==> src/rtl/issue_bru_fifo.sv <==
// First-word-fall-through queue holding issued branch/jump packets for execute_bru.
// The head packet is presented combinationally; a commit-stage flush empties it in one edge.

package issue_bru_pkg;

  typedef struct packed {
    logic        enable;
    logic [31:0] pc;
    logic [31:0] imm;
    logic [4:0]  rd;
    logic [3:0]  op;
    logic [31:0] rs1_value;
    logic [31:0] rs2_value;
    logic        predicted_jump;
  } issue_execute_pack_t;

  typedef struct packed {
    logic        enable;
    logic        flush;
    logic [31:0] next_pc;
  } commit_feedback_pack_t;

endpackage

module issue_bru_fifo
  import issue_bru_pkg::*;
#(
  parameter int DEPTH = 8
) (
  input  logic                        clk,
  input  logic                        rst,
  input  issue_execute_pack_t         issue_bru_fifo_data_in,
  input  logic                        issue_bru_fifo_push,
  output logic                        issue_bru_fifo_full,
  output issue_execute_pack_t         issue_bru_fifo_data_out,
  output logic                        issue_bru_fifo_data_out_valid,
  input  logic                        issue_bru_fifo_pop,
  input  commit_feedback_pack_t       commit_feedback_pack,
  output logic [$clog2(DEPTH):0]      issue_bru_fifo_count
);

  localparam int AW = $clog2(DEPTH);

  issue_execute_pack_t mem [DEPTH];
  logic [AW:0] wptr;
  logic [AW:0] rptr;

  logic flush;
  logic push_ok;
  logic pop_ok;
  logic full;
  logic valid;

  logic unused_fb;
  assign unused_fb = ^commit_feedback_pack.next_pc;

  assign flush   = commit_feedback_pack.enable & commit_feedback_pack.flush;
  assign valid   = (wptr != rptr);
  assign full    = (wptr[AW-1:0] == rptr[AW-1:0]) & (wptr[AW] != rptr[AW]);
  assign push_ok = issue_bru_fifo_push & ~full;
  assign pop_ok  = issue_bru_fifo_pop & valid;

  // Flush wins over everything; otherwise push and pop advance independently.
  always_ff @(posedge clk or negedge rst) begin
    if (!rst) begin
      wptr <= '0;
      rptr <= '0;
    end else if (flush) begin
      wptr <= '0;
      rptr <= '0;
    end else begin
      if (push_ok) wptr <= wptr + 1'b1;
      if (pop_ok)  rptr <= rptr + 1'b1;
    end
  end

  // Storage needs no reset: pointers alone decide what is visible.
  always_ff @(posedge clk) begin
    if (!flush && push_ok) mem[wptr[AW-1:0]] <= issue_bru_fifo_data_in;
  end

  assign issue_bru_fifo_full           = full;
  assign issue_bru_fifo_data_out_valid = valid;
  assign issue_bru_fifo_data_out       = valid ? mem[rptr[AW-1:0]] : '0;
  assign issue_bru_fifo_count          = wptr - rptr;

endmodule
==> config.mk <==
export PLATFORM = ihp-sg13g2
export DESIGN_NAME = issue_bru_fifo
export DESIGN_NICKNAME = d
export VERILOG_FILES = /design/src/rtl/issue_bru_fifo.sv
export SDC_FILE = /design/constraint.sdc
export NUM_CORES = 1
export LEC_CHECK = 0
export BUFFER_PORTS_ARGS = -buffer_cell sg13g2_buf_2
export CORE_MARGIN = 35
export CORE_UTILIZATION = 54
export CTS_CLUSTER_SIZE = 6
export DETAILED_ROUTE_END_ITERATION = 8
export GPL_ROUTABILITY_DRIVEN = 0
export PLACE_DENSITY = 0.78
export SYNTH_ARGS = -nofsm -noshare
export SYNTH_HDL_FRONTEND = slang
export SYNTH_SLANG_ARGS = --single-unit
==> constraint.sdc <==
create_clock -name clk -period 1.2 [get_ports clk]
set_input_delay 0.06 -clock clk [delete_from_list [all_inputs] [get_ports clk]]
set_output_delay 0.06 -clock clk [all_outputs]
set_load 0.02 [all_outputs]
==> results of run 1 <==
[Yosys cell counts (6+ instances only)]
cell / n
xnor2_1: 7
buf_4: 13
o21ai_1: 10
mux4_1: 278
nand4_1: 6
buf_8: 68
buf_2: 40
dfrbpq_1: 1120
nand2_1: 145
inv_1: 6
mux2_1: 1112
a21oi_1: 147
buf_1: 208
nand2b_1: 139
buf_16: 66
[registers in the layout (all words and copies together), names as in the netlist]
register	flops
mem	1112
rptr	4
wptr	4
[power by group]
| group | internal, mW | switching (mW) |
|---|---|---|
| logic | 32.0 | 20.6 |
| clock network | 29.1 | 12.8 |
| registers | 71.7 | 5.87 |
[what timing repair did]
action | 4_1_cts | 5_1_grt
endpoints found under the setup margin | 1257 | 1265
hold buffers | 142 | 0
endpoints found under the hold margin | 1126 | 0
resized for setup | 406 | 263
pin swaps | 36 | 20
setup buffers | 37 | 34
[layout make-up]
type / instances / area [µm²]
Tie cell: 1112 / 8070
Inverter: 7 / 76.2
Fill cell: 6059 / 47900
Timing Repair Buffer: 993 / 19700
Sequential cell: 1120 / 54900
Clock inverter: 1 / 7.26
Multi-Input combinational cell: 1872 / 35900
Clock buffer: 241 / 10900
[routing by layer]
layer   up-vias  global-route usage
Metal5        -                   0
Metal4        2            0.000978
Metal3      535               0.150
Metal2    15302               0.242
Metal1    16332                   -
[path summary, 6_finish.rpt]
path,from,to,slack (ns),depth (start not counted)
max,wptr[2]$_DFFE_PN0P_,issue_bru_fifo_count[3],-0.51,7
min,commit_feedback_pack[33],rptr[3]$_DFFE_PN0P_,0.22,5
max reg2reg,rptr[2]$_DFFE_PN0P_,mem[3][27]$_DFFE_PP_,-0.42,12
min reg2reg,mem[6][119]$_DFFE_PP_,mem[6][119]$_DFFE_PP_,0.31,1
max in group asynchronous,rst,rptr[2]$_DFFE_PN0P_,0.85,2
min in group asynchronous,rst,wptr[1]$_DFFE_PN0P_,0.32,2
[worst max-delay path: cells and delay by family, from the launching register on]
kind | cells | cell delay, ns
xor+xnor | 1 | 0.27
buf+inv | 3 | 0.36
flops | 1 | 0.19
compound gates | 2 | 0.29
simple gates | 1 | 0.12
[per-stage QoR]
step | instances | hold WS (ns) | setup TNS (ns) | util
after detailed placement | 4897 | 0.293 | -246.36 | 0.615
after CTS | 5315 | 0.135 | -336.93 | 0.714
after floorplan | 4506 | 0.157 | -49.97 | -
after global placement | 4896 | 0.294 | -248.68 | 0.615
final | 5346 | 0.219 | -379.89 | 0.730
after global routing | 5346 | 0.170 | -486.41 | 0.730
[cells by family after synthesis]
kind of cell,synth area share
other cells,0.0000751
buf+inv,0.0696
simple gates,0.0276
compound gates,0.0149
xor+xnor,0.00150
flops,0.568
mux,0.318
==> reports/metrics.yaml, run 1 <==
slowest_stage: "xnor2_1"
p_total_mw: 172
worst_setup_path_start_kind: "flip-flop"
crit_arrival_ns: 1.65
dieArea_um2: 243000
power_per_cell_area_nw_per_um2: 1330
syn-instance-count: 3395
drv_fanout: 1
synth_ff_type: "dfrbpq_1"
clk_pin_slew_ns: 0.02
synth_top_cell_by_area: "dfrbpq_1"
final_common_cell: "dfrbpq_1"
p_leak_nw: 4490
slowest_delay_ns: 0.27
peakVddDrop_uv: 18700
pin_count: 322
nWellTaps: 0
slew_headroom: 0.893
finalMaxSlewViolations: 0
cts_tree: "done"
start_util: 0.545
wl_metal2_um: 110000
setup_viol: 1263
grt_pass1_wl_um: 276000
cp.required_ns: 1.14
grt-ovfl-total: 0
coreArea_um2: 177000
cts-root-buf: "buf_16"
drc_errors: 0
drt_iter0_markers: 1534
fin_crit_ns: 1.71
vias_per_cell: 6.02
seq_area_frac_synth: 0.568
ys_seq_elements: 1120
rsz0062_at_grt: "yes"
layout_setup_ws_ns: -0.506
postPlaceCellArea_um2: 109000
die_w_um: 493
ant_nets: 0
syn_to_final_growth_pct: 34.1
cts_max_level: 5
cts_made_buffers: 236
drive_above_1_share: 0.215
hpwl_um: 128000
worst_slew_pin_slew_ns: 0.269
worstPathMaxFanout: 7
io_buffers: 289
layout_common_cells: "dfrbpq_1 (1,114), mux2_1 (1,112), tiehi (1,112), buf_16 (383), buf_8 (309)"
clock_path_buffers: 4
antenna_cells: 0
grt_usage: 0.0962
cp-end-kind: "output pin"
netlist_area_um2: 96600
synth_top_cell_area_share: 0.568
finish.instance_area_um2: 130000
outcome: "complete, but fails checks"
first_global_vias: 34569
rows: 111
finalCritPeriodShare: 1.42
skew_ns: 0.0116
ys_warn_count: 1
max_cap_viol_count: 0
routed.top_layer: "Metal5"
yosysUniqueCellTypes: 32
synthTopCellsByArea: "dfrbpq_1 (57%), mux2_1 (21%), mux4_1 (11%)"
die_y_um: 493
finalWirelength_um: 195000
criticalPathCategory: "reg -> out"
antenna_found_initial: 0
route.vias.total: 32171
clk_latency_ns: 0.43
hold_path_class: "in -> reg"
postSynthAreaPerCell_um2: 28.5
pre_cts_ws_ns: -0.523
hold_violations: 0
cts_sinks: 1120
drt_pass1_iterations: 5
grt_max_degree: 17
metal3_length_um: 80600
nets: 5519
crit_chain: "buf_8 -> nor2_1 -> buf_1 -> o21ai_1 -> a221oi_1 -> xnor2_1 -> buf_2"
fmax_mhz: 586
wl_per_cell_um: 36.5
violations: "max-fanout violations, negative setup slack"
wl_metal4_um: 4120
Power figures use the tool's default switching activity.
==> inputs of run 2 (changes only) <==
--- a/config.mk
+++ b/config.mk
@@ -6,7 +6,7 @@
 export NUM_CORES = 1
 export LEC_CHECK = 0
 export BUFFER_PORTS_ARGS = -buffer_cell sg13g2_buf_2
-export CORE_MARGIN = 35
+export CORE_MARGIN = 20
 export CORE_UTILIZATION = 54
 export CTS_CLUSTER_SIZE = 6
 export DETAILED_ROUTE_END_ITERATION = 8
==> constraint.sdc (replaced) <==
create_clock -name clk -period 1.2 [get_ports clk]
set_input_delay 0.24 -clock clk [delete_from_list [all_inputs] [get_ports clk]]
set_output_delay 0.24 -clock clk [all_outputs]
set_load 0.02 [all_outputs]
==> run 2 against run 1 <==
The run still ends with max-fanout violations, negative setup slack unresolved. Highest routed layer is now Metal4. Clock power about the same. Combinational power up 3%. Core utilization up 0.082 points. Cell count about the same. Power up 0.85%. Setup slack worse by 0.12 ns. Routed wire length down 2.4%. Via count down 1.4%. Global-route usage up 1.5 points. Clock-buffer cell count unchanged.
==> reports/metrics.yaml, run 2 (synthesized netlist as in run 1, its figures left out) <==
outcome: "complete, but fails checks"
violations: "max-fanout violations, negative setup slack"
criticalPathCategory: "reg -> out"
start_util: 0.545
cts-root-buf: "buf_16"
setup_viol: 1265
crit_arrival_ns: 1.59
cts_made_buffers: 236
hold_path_class: "in -> reg"
final.setup.tns_ns: -626.72
largest_reg_flops: 1112
power_per_cell_area_nw_per_um2: 1340
cp-end-kind: "output pin"
fmax_mhz: 547
worstPathMaxFanout: 8
drive_above_1_share: 0.218
p_total_mw: 173
dieArea_um2: 214000
nWellTaps: 0
multi_input_area_um2: 35900
ant_nets: 0
clk_pin_slew_ns: 0.02
slowest_stage: "dfrbpq_2"
grt-ovfl-total: 0
drv_fanout: 1
p_leak_nw: 4480
hpwl_um: 125000
rsz0062_at_grt: "yes"
first_global_vias: 35315
layout_setup_ws_ns: -0.628
cts_max_level: 5
finish.instance_area_um2: 130000
cts_tree: "done"
wl_per_cell_um: 35.6
cts_sinks: 1120
fillerInstances: 6102
pin_count: 322
clock_path_buffers: 4
timing.critical_path.max_delay_family: "buffers and inverters"
worst_path_most_repeated_cell: "buf_16"
antenna_cells: 0
grt_usage: 0.111
nets: 5520
crit_chain: "xor2_1 -> nor4_2 -> buf_2 -> buf_8 -> buf_16 -> buf_16 -> buf_16 -> a21oi_2 -> buf_8"
drc_errors: 0
pre_cts_ws_ns: -0.425
finalMaxSlewViolations: 0
slew_headroom: 0.911
finalCritPeriodShare: 1.52
grt_pass1_wl_um: 281000
worst_slew_pin_slew_ns: 0.224
rows: 111
die_y_um: 463
slowest_delay_ns: 0.23
die_w_um: 463
final_common_cell: "dfrbpq_1"
drt_iter0_markers: 1344
io_buffers: 289
cp.required_ns: 0.96
antenna_found_initial: 0
grt_max_degree: 17
drt_pass1_iterations: 4
peakVddDrop_uv: 26200
finalWirelength_um: 190000
hold_violations: 0
route.vias.total: 31720
cp_num_buf_inv: 6
crit_start: "rptr[2]$_DFFE_PN0P_"
reg2reg_from: "rptr[2]$_DFFE_PN0P_"
regArea_um2: 54900
skew_ns: 0.00887
hold_path_startpoint: "issue_bru_fifo_data_in[14]"
postPlaceCellArea_um2: 110000
max_cap_viol_count: 0
syn_to_final_growth_pct: 34.1
worst_setup_path_start_kind: "flip-flop"
layout_common_cells: "dfrbpq_1 (1,114), mux2_1 (1,112), tiehi (1,112), buf_16 (373), buf_8 (335)"
fin_crit_ns: 1.83
coreArea_um2: 177000
clk_latency_ns: 0.43
vias_per_cell: 5.93
run 2: changes by cell type in the layout (fill, tap and decap cells not counted), moves of 7 or more:
cell / previous run / this run
dlygate4sd3_1: 142 / 131
buf_4: 53 / 60
buf_16: 383 / 373
buf_8: 309 / 335
buf_1: 123 / 115
run 2: report_power, final:
part,internal [mW],total (mW),switching [mW]
Clock,29.1,41.9,12.7
Combinational,33.5,54.0,20.6
Sequential,71.7,77.6,5.91
run 2: what timing repair did:
| action | 4_1_cts | 5_1_grt |
|---|---|---|
| hold buffers | 129 | 2 |
| pin swaps | 47 | 34 |
| setup buffers | 54 | 24 |
| setup endpoints to repair | 1265 | 1265 |
| hold endpoints to repair | 761 | 4 |
| resized for setup | 434 | 120 |
run 2: worst paths after layout:
check / to / slack (ns) / cells past startpoint
setup / recovery: issue_bru_fifo_data_out[38] / -0.63 / 9
hold / removal: mem[4][14]$_DFFE_PP_ / 0.09 / 2
setup reg to reg: mem[4][26]$_DFFE_PP_ / -0.59 / 14
hold reg to reg: mem[5][90]$_DFFE_PP_ / 0.31 / 1
max in group asynchronous: rptr[2]$_DFFE_PN0P_ / 0.69 / 2
min in group asynchronous: wptr[2]$_DFFE_PN0P_ / 0.49 / 2
run 2: stage by stage:
step            util  std cells  hold WS (ns)
2_1_floorplan      -       4506         0.298
3_3_place_gp   0.623       4911         0.308
3_5_place_dp   0.623       4911         0.309
4_1_cts        0.724       5331      0.000492
5_1_grt        0.731       5347       0.00546
6_report       0.731       5347        0.0880
run 2: final cells by class:
class / count / share of cell area
sequential: 1120 / 0.424
multi-input combinational: 1872 / 0.277
timing repair buffer: 994 / 0.152
clock buffer: 241 / 0.0844
tie: 1112 / 0.0623
inverter: 7 / 0.000672
clock inverter: 1 / 0.0000560
run 2: metal layers:
metal	routed length, µm	track usage	vias to the layer above
Metal1	-	-	16334
Metal3	80900	0.174	425
Metal2	106000	0.277	14961
Metal5	0	0	-
Metal4	3570	0.00208	0
==> inputs of run 3 (changes only) <==
--- a/config.mk
+++ b/config.mk
@@ -11,7 +11,8 @@
 export CTS_CLUSTER_SIZE = 6
 export DETAILED_ROUTE_END_ITERATION = 8
 export GPL_ROUTABILITY_DRIVEN = 0
-export PLACE_DENSITY = 0.78
+export PLACE_DENSITY = 0.88
+export SETUP_SLACK_MARGIN = 0.2
 export SYNTH_ARGS = -nofsm -noshare
 export SYNTH_HDL_FRONTEND = slang
 export SYNTH_SLANG_ARGS = --single-unit
==> run 3 against run 2 <==
The flow still finishes with violations (max-fanout violations, negative setup slack). Non-clock buffer count rose by 90. Sequential share of layout area fell by 1.1 points. Core utilization rose by 1.9 points. Final area rose by 2.6%. Cell count rose by 1.7%. Sequential power rose by 2.6%. First-iteration DRC count rose to 3.1 times the previous value. Via count rose by 23%. Clock skew rose by 0.0038 ns. Global-route usage rose by 2.5 points. Register-to-register slack got worse by 0.31 ns. Critical endpoint is now mem[2][74]$_DFFE_PP_. Highest routed layer is now Metal5.
==> reports/metrics.yaml, run 3 (synthesized netlist as in run 1, its figures left out) <==
antenna_cells: 0
p_total_mw: 183
hold_violations: 0
p_leak_nw: 4480
start_util: 0.545
min_path_cells: 2
criticalPathCategory: "reg -> reg"
swShare: 0.257
vias_per_cell: 7.20
worstPathMaxFanout: 7
worst_setup_path_start_kind: "flip-flop"
fin_crit_ns: 2.10
worst_slew_pin_slew_ns: 0.396
holdPathEnd: "mem[0][122]$_DFFE_PP_"
rrSetupSlack_ns: -0.90
cts_sinks: 1120
r2r_end: "mem[2][74]$_DFFE_PP_"
clock_path_buffers: 4
syn_to_final_growth_pct: 37.5
grt_max_degree: 17
nWellTaps: 0
cts_made_buffers: 236
wl_per_cell_um: 49.8
pin_count: 322
reg2reg_from: "rptr[0]$_DFFE_PN0P_"
hpwl_um: 131000
fmax_mhz: 476
clk_latency_ns: 0.43
p_sw_mw: 47.0
finalCritPeriodShare: 1.75
cts_max_level: 5
fillerInstances: 5279
power_frac_seq: 0.435
rsz0062_at_grt: "yes"
skew_ns: 0.0126
layout_common_cells: "dfrbpq_1 (1,115), mux2_1 (1,112), tiehi (1,112), buf_16 (459), buf_8 (312)"
cts-root-buf: "buf_16"
first_global_vias: 37299
drt_pass1_iterations: 5
cts_tree: "done"
power_per_cell_area_nw_per_um2: 1380
max_cap_viol_count: 0
finalMaxSlewViolations: 0
regArea_um2: 54900
die_y_um: 463
antenna_found_initial: 0
pwr-share-clk: 0.237
grt_pass1_wl_um: 333000
final_common_cell: "dfrbpq_1"
violations: "max-fanout violations, negative setup slack"
die_w_um: 463
outcome: "complete, but fails checks"
holdWs_ns: 0.101
drive_above_1_share: 0.222
ff2ff_path_depth: 16
comb_power_share: 0.328
multi_input_area_um2: 35800
drc_errors: 0
io_buffers: 289
layout_setup_ws_ns: -0.900
dieArea_um2: 214000
route.vias.total: 39155
drt_iter0_markers: 4183
pre_cts_ws_ns: -1.07
coreArea_um2: 177000
peakVddDrop_uv: 28500
grt_usage: 0.136
setup_viol: 1265
internal-power_mw: 136
hold_path_class: "in -> reg"
grt-ovfl-total: 0
nets: 5610
crit_arrival_ns: 2.40
ant_nets: 0
cp-end-kind: "flip-flop"
drv_fanout: 1
cp.required_ns: 1.50
hold_path_startpoint: "issue_bru_fifo_data_in[122]"
finalWirelength_um: 271000
largest_reg_flops: 1112
rows: 111
clk_pin_slew_ns: 0.03
slew_headroom: 0.842
[run 3: cell count changes in the layout (fill, tap and decap cells not counted), moves of 2 or more]
cell and change:
a21oi_2 +5, buf_1 +57, a21oi_1 -5, buf_16 +86
nand2_2 -10, buf_2 -4, nand2_1 +10, buf_4 -14
inv_2 +2, dlygate4sd3_1 -12, buf_8 -23
[run 3: area by class of cell]
class                      instances  share of cell area
multi-input combinational       1872               0.270
clock buffer                     241              0.0823
clock inverter                     1           0.0000546
tie                             1112              0.0607
inverter                           7            0.000642
timing repair buffer            1084               0.174
sequential                      1120               0.413
[run 3: how the worst max path moves through the flow]
stage | cells after the start | endpoint | slack (ns) | startpoint
floorplan | 10 | mem[6][100]$_DFFE_PP_ | -0.10 | wptr[3]$_DFFE_PN0P_
global placement | 9 | mem[5][138]$_DFFE_PP_ | -0.31 | commit_feedback_pack[32]
detailed placement | 12 | mem[4][85]$_DFFE_PP_ | -1.07 | rptr[2]$_DFFE_PN0P_
CTS | 9 | issue_bru_fifo_data_out[132] | -0.71 | rptr[0]$_DFFE_PN0P_
global route | 7 | issue_bru_fifo_count[3] | -1.06 | wptr[1]$_DFFE_PN0P_
finish | 16 | mem[2][74]$_DFFE_PP_ | -0.90 | rptr[0]$_DFFE_PN0P_
[run 3: per-stage QoR]
stage	area, µm²	TNS, ns	util	std cells
2_1_floorplan	105000	-61.05	-	4506
3_3_place_gp	109000	-297.51	0.615	4903
3_5_place_dp	109000	-343.36	0.616	4906
4_1_cts	126000	-631.44	0.711	5306
5_1_grt	133000	-1014.36	0.750	5437
6_report	133000	-909.05	0.750	5437
[run 3: what timing repair did]
item                        CTS  global route
gates resized for setup     389           444
hold buffers                119             0
setup endpoints to repair  1265          1265
hold endpoints to repair    625             0
pin swaps                    23            21
setup buffers                39           131
[run 3: power by group through the flow]
stage | logic, mW | registers (mW) | clock network (mW)
after CTS | 48.7 | 77.8 | 42.0
after floorplan | 26.9 | 75.1 | 0
after detailed placement | 38.7 | 77.7 | 0
after global routing | 62.3 | 80.3 | 44.4
after global placement | 37.8 | 76.9 | 0
final | 60.1 | 79.6 | 43.3
[run 3: critical path: stages (launching register included)]
cell and delay (ns):
dfrbpq_2 0.21, xnor2_1 0.16, buf_1 0.11, buf_1 0.07, buf_1 0.07, buf_1 0.07
nand4_1 0.07, buf_4 0.16, inv_16 0.04, buf_1 0.09, nor4_2 0.23, buf_8 0.17
buf_1 0.12, buf_8 0.09, buf_8 0.06, buf_8 0.07, mux2_1 0.19
[run 3: metal layers]
metal,wire length [µm],GRT usage
Metal5,135,0
Metal4,29500,0.0120
Metal3,96700,0.182
Metal2,145000,0.368
